--- config.mk ---
export PLATFORM = ihp-sg13g2
export DESIGN_NAME = msg_schedule_flat
export DESIGN_NICKNAME = d
export VERILOG_FILES = /design/src/rtl/msg_schedule_if.sv /design/src/rtl/msg_schedule.sv /design/src/flat_wrapper.sv
export SDC_FILE = /design/constraint.sdc
export NUM_CORES = 1
export LEC_CHECK = 0
export ABC_CLOCK_PERIOD_IN_PS = 3000
export BUFFER_PORTS_ARGS = -buffer_cell sg13g2_buf_1
export CORE_ASPECT_RATIO = 0.8
export CORE_MARGIN = 18
export CORE_UTILIZATION = 40
export CTS_CLUSTER_SIZE = 6
export DETAILED_ROUTE_END_ITERATION = 16
export SETUP_SLACK_MARGIN = 0.02
export SLEW_MARGIN = 20
export SYNTH_ARGS = -nofsm -noshare
export SYNTH_HDL_FRONTEND = slang
export SYNTH_SLANG_ARGS = --single-unit
--- constraint.sdc ---
create_clock -name clk -period 3 [get_ports clk]
set_input_delay 0 -clock clk [delete_from_list [all_inputs] [get_ports clk]]
set_output_delay 0 -clock clk [all_outputs]
set_load 0.02 [all_outputs]
--- src/rtl/msg_schedule_if.sv ---
// Valid/ready stream bundle for msg_schedule: message words in, schedule words out.
interface msg_schedule_if #(
    parameter int WORD_W = 32
);
    logic              in_valid;
    logic              in_ready;
    logic [WORD_W-1:0] in_data;
    logic              out_valid;
    logic              out_ready;
    logic [WORD_W-1:0] out_data;
    logic              out_last;

    // slave is the schedule block; master is the padder/round datapath around it
    modport slave (
        input  in_valid, in_data, out_ready,
        output in_ready, out_valid, out_data, out_last
    );
    modport master (
        output in_valid, in_data, out_ready,
        input  in_ready, out_valid, out_data, out_last
    );
endinterface

--- src/rtl/msg_schedule.sv ---
// SHA-2 message-schedule generator: loads W0..W15, then expands to W(ROUNDS-1).
// Optional round_idx output port enabled by defining MSG_SCHED_ROUND_IDX_EN.
module msg_schedule #(
    parameter int WORD_W = 32,
    parameter int ROUNDS = 64
) (
    input  logic          clk,
    input  logic          rst_n,
    input  logic          start,
    input  logic          abort,
    msg_schedule_if.slave bus,
    output logic          busy
`ifdef MSG_SCHED_ROUND_IDX_EN
    ,
    output logic [7:0]    round_idx
`endif
);
    if (WORD_W != 32 && WORD_W != 64) begin : g_bad_word_w
        $error("msg_schedule: WORD_W must be 32 or 64");
    end
    if (ROUNDS < 17 || ROUNDS > 255) begin : g_bad_rounds
        $error("msg_schedule: ROUNDS must be in 17..255");
    end

    localparam int S0_R1 = (WORD_W == 32) ? 7  : 1;
    localparam int S0_R2 = (WORD_W == 32) ? 18 : 8;
    localparam int S0_SH = (WORD_W == 32) ? 3  : 7;
    localparam int S1_R1 = (WORD_W == 32) ? 17 : 19;
    localparam int S1_R2 = (WORD_W == 32) ? 19 : 61;
    localparam int S1_SH = (WORD_W == 32) ? 10 : 6;
    localparam logic [7:0] LAST_T = 8'(ROUNDS - 1);

    typedef enum logic [1:0] {ST_IDLE, ST_LOAD, ST_EXPAND} state_t;

    function automatic logic [WORD_W-1:0] rotr(input logic [WORD_W-1:0] x, input int n);
        return (x >> n) | (x << (WORD_W - n));
    endfunction

    function automatic logic [WORD_W-1:0] sig0(input logic [WORD_W-1:0] x);
        return rotr(x, S0_R1) ^ rotr(x, S0_R2) ^ (x >> S0_SH);
    endfunction

    function automatic logic [WORD_W-1:0] sig1(input logic [WORD_W-1:0] x);
        return rotr(x, S1_R1) ^ rotr(x, S1_R2) ^ (x >> S1_SH);
    endfunction

    state_t            r_state;
    logic [WORD_W-1:0] r_w [16];
    logic [7:0]        r_t;
    logic              r_out_valid;
    logic [WORD_W-1:0] r_out_data;
    logic              r_out_last;
`ifdef MSG_SCHED_ROUND_IDX_EN
    logic [7:0]        r_round_idx;
`endif

    logic              w_free;
    logic              w_load_hs;
    logic              w_expand_step;
    logic              w_push;
    logic [WORD_W-1:0] w_new;
    logic [WORD_W-1:0] w_push_data;

    // A word may be produced whenever the output slot is empty or being drained.
    assign w_free        = !r_out_valid || bus.out_ready;
    assign w_load_hs     = (r_state == ST_LOAD) && w_free && bus.in_valid;
    assign w_expand_step = (r_state == ST_EXPAND) && w_free;
    assign w_push        = w_load_hs || w_expand_step;
    assign w_new         = sig1(r_w[14]) + r_w[9] + sig0(r_w[1]) + r_w[0];
    assign w_push_data   = (r_state == ST_LOAD) ? bus.in_data : w_new;

    always_ff @(posedge clk or negedge rst_n) begin
        if (!rst_n) begin
            r_state     <= ST_IDLE;
            r_t         <= '0;
            r_out_valid <= 1'b0;
            r_out_data  <= '0;
            r_out_last  <= 1'b0;
`ifdef MSG_SCHED_ROUND_IDX_EN
            r_round_idx <= '0;
`endif
            // NOTE: the 16-word window is flop-based and small, so it is reset
            // like the rest of the state; a RAM-mapped array would not be.
            for (int i = 0; i < 16; i++) r_w[i] <= '0;
        end else if (abort) begin
            r_state     <= ST_IDLE;
            r_t         <= '0;
            r_out_valid <= 1'b0;
            r_out_last  <= 1'b0;
        end else begin
            if (r_out_valid && bus.out_ready) begin
                r_out_valid <= 1'b0;
                r_out_last  <= 1'b0;
            end
            if (w_push) begin
                for (int i = 0; i < 15; i++) r_w[i] <= r_w[i+1];
                r_w[15]     <= w_push_data;
                r_out_data  <= w_push_data;
                r_out_valid <= 1'b1;
                r_out_last  <= 1'b0;
`ifdef MSG_SCHED_ROUND_IDX_EN
                r_round_idx <= r_t;
`endif
                r_t         <= r_t + 8'd1;
            end
            case (r_state)
                ST_IDLE: begin
                    if (start) begin
                        r_state <= ST_LOAD;
                        r_t     <= '0;
                    end
                end
                ST_LOAD: begin
                    if (w_load_hs && r_t == 8'd15) r_state <= ST_EXPAND;
                end
                ST_EXPAND: begin
                    // Later assignment overrides the clear done by the push above.
                    if (w_expand_step && r_t == LAST_T) begin
                        r_out_last <= 1'b1;
                        r_state    <= ST_IDLE;
                    end
                end
                default: r_state <= ST_IDLE;
            endcase
        end
    end

    assign bus.in_ready  = (r_state == ST_LOAD) && w_free;
    assign bus.out_valid = r_out_valid;
    assign bus.out_data  = r_out_data;
    assign bus.out_last  = r_out_last;
    assign busy          = (r_state != ST_IDLE);
`ifdef MSG_SCHED_ROUND_IDX_EN
    assign round_idx     = r_round_idx;
`endif

endmodule

--- src/flat_wrapper.sv ---
// flat-port wrapper written by rule: the top's interface ports become plain ports
module msg_schedule_flat 
#(
    parameter int WORD_W = 32,
    parameter int ROUNDS = 64
)
  (clk, rst_n, start, abort, busy, bus_in_valid, bus_in_data, bus_out_ready, bus_in_ready, bus_out_valid, bus_out_data, bus_out_last);
  msg_schedule_if #(.WORD_W(WORD_W)) bus_i ();
  input  logic clk;
  input  logic rst_n;
  input  logic start;
  input  logic abort;
  output logic busy;
  input wire logic [$bits(bus_i.in_valid)-1:0] bus_in_valid;
  input wire logic [$bits(bus_i.in_data)-1:0] bus_in_data;
  input wire logic [$bits(bus_i.out_ready)-1:0] bus_out_ready;
  output wire logic [$bits(bus_i.in_ready)-1:0] bus_in_ready;
  output wire logic [$bits(bus_i.out_valid)-1:0] bus_out_valid;
  output wire logic [$bits(bus_i.out_data)-1:0] bus_out_data;
  output wire logic [$bits(bus_i.out_last)-1:0] bus_out_last;
  assign bus_i.in_valid = bus_in_valid;
  assign bus_i.in_data = bus_in_data;
  assign bus_i.out_ready = bus_out_ready;
  assign bus_in_ready = bus_i.in_ready;
  assign bus_out_valid = bus_i.out_valid;
  assign bus_out_data = bus_i.out_data;
  assign bus_out_last = bus_i.out_last;
  msg_schedule #(.WORD_W(WORD_W), .ROUNDS(ROUNDS)) u_core (.clk(clk), .rst_n(rst_n), .start(start), .abort(abort), .bus(bus_i), .busy(busy));
endmodule
==> results of run 1 <==
## layout by cell type, fill, tap and decap left out, drive strengths merged
cell / n
or4: 4
mux2: 480
nor2b: 9
a21oi: 94
nand2b: 18
inv: 34
xnor2: 242
nand3: 22
nor4: 8
nand4: 10
and3: 8
buf: 808
nand2: 121
a221oi: 17
nor2: 138
a21o: 36
dlygate4sd3: 38
dfrbpq: 524
nor3: 15
o21ai: 108
or3: 5
or2: 27
and4: 11
xor2: 51
and2: 30
a22oi: 21
## area by class of cell
class / count / area (um2) / area share
Sequential cell: 524 / 25700 / 0.453
Multi-Input combinational cell: 1475 / 19600 / 0.346
Timing Repair Buffer: 728 / 6040 / 0.107
Clock buffer: 118 / 5160 / 0.0911
Inverter: 33 / 180 / 0.00317
Clock inverter: 1 / 10.9 / 0.000192
## synthesized netlist by cell type (21+ instances only)
| library cell | number | area [um2] |
|---|---|---|
| xnor2_1 | 242 | 3510 |
| or2_1 | 27 | 245 |
| xor2_1 | 51 | 740 |
| a21oi_1 | 91 | 826 |
| mux2_1 | 480 | 8710 |
| inv_1 | 33 | 180 |
| nand2_1 | 121 | 878 |
| buf_1 | 247 | 1790 |
| dfrbpq_1 | 524 | 25700 |
| nand3_1 | 22 | 200 |
| and2_1 | 30 | 272 |
| o21ai_1 | 108 | 980 |
| nor2_1 | 137 | 994 |
| a22oi_1 | 21 | 228 |
| a21o_1 | 36 | 457 |
## through the flow
stage / instances / hold WS (ps) / setup slack (ps) / setup TNS, ps / area, um2
after detailed placement: 2674 / 213 / -561 / -5410 / 50200
after global routing: 2879 / 171 / -743 / -9340 / 56600
after CTS: 2865 / 148 / -394 / -4030 / 56400
after global placement: 2674 / 204 / -532 / -4680 / 50200
final: 2879 / 245 / -473 / -4830 / 56600
after floorplan: 2305 / 97.0 / -191 / -607 / 47400
## worst min-delay path, stage by stage
cell	delay, ps
dlygate4sd3_1	340
buf_1	140
nor2_1	60
## registers in the layout, summed over array words and instances, names as in the netlist
register and count:
u_core.r_t 8, u_core.bus.out_valid 1, u_core.r_state 2, u_core.bus.out_last 1, u_core.r_w 512
## where the power goes
| group | total, uW | switching (uW) | internal, uW |
|---|---|---|---|
| registers | 11700 | 620 | 11100 |
| logic | 7720 | 4180 | 3540 |
| clock network | 7870 | 2390 | 5470 |
## timing repair
| item | in CTS | in global routing |
|---|---|---|
| resized for setup | 30 | 35 |
| endpoints found under the setup margin | 17 | 22 |
| setup buffers | 34 | 17 |
| pin swaps | 59 | 68 |
| hold buffers | 38 | 0 |
| endpoints found under the hold margin | 36 | 0 |
## routing by layer
layer | track usage | vias to the layer above | part of all wire
Metal2 | 0.183 | 8567 | 0.47
Metal1 | - | 9316 | -
Metal4 | 0.00320 | 6 | 0.033
Metal3 | 0.151 | 472 | 0.49
Metal5 | 0.000771 | - | 0.0028
## path summary, 6_finish.rpt
kind	from	endpoint	slack (ps)	cells after the start
worst max register to register	u_core.r_w[456]$_DFFE_PN0P_	u_core.r_w[30]$_DFFE_PN0P_	-470	27
min in group asynchronous	rst_n	u_core.r_w[59]$_DFFE_PN0P_	250	2
worst max-delay path	u_core.r_w[456]$_DFFE_PN0P_	u_core.r_w[30]$_DFFE_PN0P_	-470	27
max in group asynchronous	rst_n	u_core.r_w[360]$_DFFE_PN0P_	1930	6
worst min-delay path	abort	u_core.r_state[1]$_DFFE_PN0P_	240	3
worst min register to register	u_core.r_w[11]$_DFFE_PN0P_	u_core.r_w[11]$_DFFE_PN0P_	290	2
## cell families (layout without fill, tap and decap cells)
group | after synthesis | in the layout | share of synthesized area
AND/OR/NAND/NOR | 426 | 426 | 0.0758
multiplexers | 480 | 480 | 0.184
flip-flops | 524 | 524 | 0.542
XOR/XNOR | 293 | 293 | 0.0898
buffers and inverters | 306 | 880 | 0.0499
AO/OA/AOI/OAI | 276 | 276 | 0.0587
==> metrics.csv, run 1 <==
stage,metric,value,unit
grt,GRT Overall Usage,0.0838,
grt,first-pass GRT wire length,142000,um
synthesis,Syn Inst Count,2305,
finish,post-layout util,0.481,
synthesis,Post-Syn Area,47400,um2
timing,Final Cycle Share,1.16,
timing,Final Setup Violations,16,
floorplan,initial core utilization,0.402,
placement,Buffers on Ports,73,
route,Via Count,18400,
floorplan,Rows,81,
synthesis,Yosys warnings,1,
cts,H-tree level count,4,
floorplan,# IOs,74,
route,DR pass1 iterations,5,
timing,f_max,288,MHz
placement,estimated wirelength of the detail-placed design,72700,um
run_status,violated checks,"max-fanout violations, negative setup slack",
route,drt initial violations,909,
route,via-per-instance ratio,6.38,
synthesis,syn_nets,2343,
finish,Final nets,2905,
route,final wirelength,94800,um
route,DR WL/cell,32.9,um
floorplan,tap cells,0,
timing,Final Skew,21.5,ps
route,Metal3 wire len,46400,um
timing,RSZ-0062 raised after global routing,true,
cts,later-pin clock latency in the skew report,340,ps
pwr,leakage power,4.28,uW
finish,n_diodes,0,
cts,root buffer cell,buf_16,
run_status,status,"finished, violations left",
timing,Slew HR,0.823,
finish,Syn-to-layout area delta,19.6,%
synthesis,top_reg_cell synth,dfrbpq_1,
worst_setup_path,Buffers & Inverters on Critical Path,7,
worst_hold_path,worst hold path type,in -> reg,
floorplan,Core Box Area,118000,um2
worst_setup_path,Worst EP arrival,3680,ps
placement,routability cong.,0.485,
cts,# clock sinks,524,
worst_setup_path,cell family with most CP delay,compound AO/OA/AOI/OAI gates,
timing,Tightest Pin Transition,445,ps
route,post-route ant nets,0,
worst_setup_path,CP max stage delay,230,ps
route,Metal4 routed WL,3110,um
cts,TritonCTS Buffers,105,
cts,clock slew at reported path FFs,20,ps
cts,clock buffer depth,3,
grt,initial antenna violation count,0,
floorplan,die area,145000,um2
route,number of remaining DRC errors,0,
worst_setup_path,Worst Path Max Fanout,8,
grt,total grt overflow,0,
synthesis,syn_area_per_cell,20.5,um2
worst_setup_path,Crit-path slowest cell,and4_2,
synthesis,Unique masters post-synth,33,
floorplan,die height,344,um
floorplan,Chip Width,421,um
synthesis,sequential area share after synthesis,0.542,
worst_setup_path,critical path type,reg -> reg,
timing,Setup WS post-layout,-473,ps
synthesis,Yosys reg bits,524,
route,Metal2 wire length,45000,um
timing,clock period minus worst slack,3470,ps
pwr,PwrDens,482,nW/um2
run,max cap viols,0,
grt,vias in the first global route,19400,
timing,final-report max-slew violation count,0,
pwr,maximum vdd drop,21.2,mV
cts,CTS tree,done,
timing,max-fanout violation count,1,
finish,Fillers,6310,
worst_setup_path,CP startpoint kind,register,
finish,layout cell share with drive strength beyond 1,0.0927,
worst_setup_path,crit end category,register,
timing,Fin. Hold Viols,0,
pwr,overall power,27300,uW
grt,largest net degree at the start of global routing,17,
worst_setup_path,worst endpoint required time,3210,ps
Power figures use the tool's default switching activity.
==> run 2, diff against run 1 <==
--- a/config.mk
+++ b/config.mk
@@ -5,7 +5,7 @@
 export SDC_FILE = /design/constraint.sdc
 export NUM_CORES = 1
 export LEC_CHECK = 0
-export ABC_CLOCK_PERIOD_IN_PS = 3000
+export ABC_CLOCK_PERIOD_IN_PS = 3300
 export BUFFER_PORTS_ARGS = -buffer_cell sg13g2_buf_1
 export CORE_ASPECT_RATIO = 0.8
 export CORE_MARGIN = 18
==> constraint.sdc (replaced) <==
create_clock -name clk -period 3.3 [get_ports clk]
set_input_delay 0 -clock clk [delete_from_list [all_inputs] [get_ports clk]]
set_output_delay 0 -clock clk [all_outputs]
set_load 0.02 [all_outputs]
==> run 2 against run 1 <==
Compared with the run above:
- the flow still finishes with violations (max-fanout violations, negative setup slack)
- critical path depth shrank 4
- hold slack worse by 160 ps
- design area shrank 1.3%
- routed wire length down 1.3%
- first-iteration DRC count shrank 19%
- critical path type unchanged
- die area is the same
- clock skew increased by 1.3 ps
- sequential power shrank 9%
- largest power group unchanged
- clock-buffer cell count fell by 5
- sequential share of layout area up 0.58 points
==> metrics.csv, run 2 (same netlist as run 1, synthesis figures left out) <==
stage,metric,value,unit,change
worst_setup_path,CP startpoint kind,register,,unchanged
finish,Final nets,2842,,"was 2,905"
timing,Fin. Hold Viols,0,,unchanged
worst_setup_path,Worst EP arrival,3810,ps,was 3680 ps
placement,Place WS,-403,ps,was -561 ps
floorplan,tap cells,0,,unchanged
finish,n_diodes,0,,unchanged
floorplan,Rows,81,,unchanged
timing,Slew HR,0.688,,was 0.823
finish,Fillers,6390,,"was 6,310"
grt,initial antenna violation count,0,,unchanged
grt,largest net degree at the start of global routing,17,,unchanged
finish,"most common cell after layout, fill and taps aside",buf_1,,unchanged
pwr,maximum vdd drop,10.1,mV,was 21.2 mV
floorplan,Core Box Area,118000,um2,unchanged
timing,Final Cycle Share,1.09,,was 1.16
worst_hold_path,Worst Hold Launch,bus_in_data[29],,was abort
worst_setup_path,critical path type,reg -> reg,,unchanged
timing,max-fanout violation count,1,,unchanged
cts,CTS tree,done,,unchanged
worst_setup_path,Reg-to-Reg Start,u_core.r_w[457]$_DFFE_PN0P_,,was u_core.r_w[456]$_DFFE_PN0P_
worst_setup_path,worst endpoint required time,3500,ps,was 3210 ps
cts,clock slew at reported path FFs,20,ps,about the same
grt,vias in the first global route,19000,,"was 19,400"
pwr,leakage power,4.30,uW,was 4.28 uW
finish,Syn-to-layout area delta,18.1,%,was 19.6%
placement,post-placement cell area,49800,um2,"was 50,200 um2"
finish,layout cell share with drive strength beyond 1,0.0825,,was 0.0927
cts,# clock sinks,524,,unchanged
timing,Final Skew,22.8,ps,was 21.5 ps
worst_setup_path,Worst Path Max Fanout,6,,was 8
worst_setup_path,crit end category,register,,unchanged
floorplan,# IOs,74,,unchanged
placement,Inst Count DP,2638,,"was 2,674"
route,DR WL/cell,33.3,um,was 32.9 um
run_status,violated checks,"max-fanout violations, negative setup slack",,unchanged
placement,routability cong.,0.506,,was 0.485
worst_hold_path,worst hold path type,in -> reg,,unchanged
timing,setup TNS,-2000,ps,was -4830 ps
grt,first-pass GRT wire length,141000,um,"was 142,000 um"
timing,final-report max-slew violation count,0,,unchanged
floorplan,die height,344,um,unchanged
route,number of remaining DRC errors,0,,unchanged
worst_setup_path,Worst Setup SP,u_core.r_w[457]$_DFFE_PN0P_,,was u_core.r_w[456]$_DFFE_PN0P_
run_status,status,"finished, violations left",,unchanged
timing,Final Setup Violations,11,,was 16
timing,RSZ-0062 raised after global routing,true,,unchanged
pwr,PwrDens,438,nW/um2,was 482 nW/um2
route,DR pass1 iterations,5,,unchanged
cts,later-pin clock latency in the skew report,340,ps,about the same
cts,root buffer cell,buf_16,,unchanged
grt,GRT Overall Usage,0.0829,,was 0.0838
placement,Buffers on Ports,73,,unchanged
cts,clock buffer depth,3,,unchanged
finish,Largest Register,u_core.r_w,,unchanged
cts,H-tree level count,4,,unchanged
route,Via Count,17800,,"was 18,400"
finish,max reg flops,512,,unchanged
floorplan,Chip Width,421,um,unchanged
timing,f_max,277,MHz,was 288 MHz
cts,TritonCTS Buffers,105,,unchanged
timing,Setup WS post-layout,-310,ps,was -473 ps
route,post-route ant nets,0,,unchanged
finish,most frequent cells in the layout,"buf_1 (550), dfrbpq_1 (517), mux2_1 (480)",,"was buf_1 (602), dfrbpq_1 (518), mux2_1 (480)"
timing,clock period minus worst slack,3610,ps,was 3470 ps
floorplan,initial core utilization,0.402,,unchanged
route,drt initial violations,739,,was 909
finish,post-route design area,55900,um2,"was 56,600 um2"
run,max cap viols,0,,unchanged
finish,Regs by FF count,"u_core.r_w (512), u_core.r_t (8), u_core.r_state (2)",,unchanged
grt,total grt overflow,0,,unchanged
route,via-per-instance ratio,6.34,,was 6.38
floorplan,die area,145000,um2,unchanged
route,final wirelength,93500,um,"was 94,800 um"
timing,Tightest Pin Transition,782,ps,was 445 ps
finish,post-route insts no fill,2811,,"was 2,879"
pwr,overall power,24500,uW,"was 27,300 uW"
placement,estimated wirelength of the detail-placed design,72900,um,"was 72,700 um"
run 2: worst max-delay path: stages, from the launching register on:
cell	delay [ps]
dfrbpq_2	210
xnor2_1	110
xnor2_1	200
buf_2	150
xor2_1	150
xnor2_1	160
a22oi_1	90
or2_1	140
a221oi_1	250
o21ai_1	130
a221oi_1	160
buf_2	120
a21oi_2	100
o21ai_1	120
and4_2	230
a221oi_1	110
nor4_2	190
a221oi_1	160
buf_2	140
and4_1	100
nor4_2	180
xnor2_1	130
nand2_1	80
a22oi_1	80
run 2: area by class of cell:
type	instances	area, um2	area share
multi-input cells	1475	19500	0.348
clock buffers	113	5130	0.0916
inverters	33	180	0.00321
flip-flops and latches	524	25700	0.459
repair buffers	665	5470	0.0978
clock inverters	1	10.9	0.000195
run 2: per-layer routing:
layer   vias to the layer above  wire [um]  track usage
Metal1                     9168          -            -
Metal2                     8285      44500        0.180
Metal3                      376      46800        0.153
Metal4                        6       2220      0.00181
Metal5                        -         34            0
run 2: per-stage QoR:
step           hold slack, ps   util
2_1_floorplan            97.0      -
4_1_cts                  17.0  0.473
6_report                 84.1  0.475
5_1_grt                  30.4  0.475
3_5_place_dp              206  0.423
3_3_place_gp              201  0.423
run 2: what timing repair did:
action                                  in CTS  in global routing
gates resized for setup                     23                 23
hold buffers                                37                  0
setup buffers                               10                 12
hold endpoints to repair                    35                  0
pin swaps                                   49                 37
endpoints found under the setup margin      12                 15
run 2: final timing paths:
path / end / slack, ps / cells after the start
setup / recovery: u_core.r_w[30]$_DFFE_PN0P_ / -310 / 23
hold reg to reg: u_core.r_w[8]$_DFFE_PN0P_ / 300 / 2
min in group asynchronous: u_core.r_w[62]$_DFFE_PN0P_ / 360 / 2
max in group asynchronous: u_core.r_w[220]$_DFFE_PN0P_ / 2080 / 5
setup reg to reg: u_core.r_w[30]$_DFFE_PN0P_ / -310 / 23
hold / removal: u_core.r_w[29]$_DFFE_PN0P_ / 80 / 4
run 2: where the power goes:
group,internal [uW],switching (uW)
Combinational,3050,3650
Clock,4960,2170
Sequential,10100,575
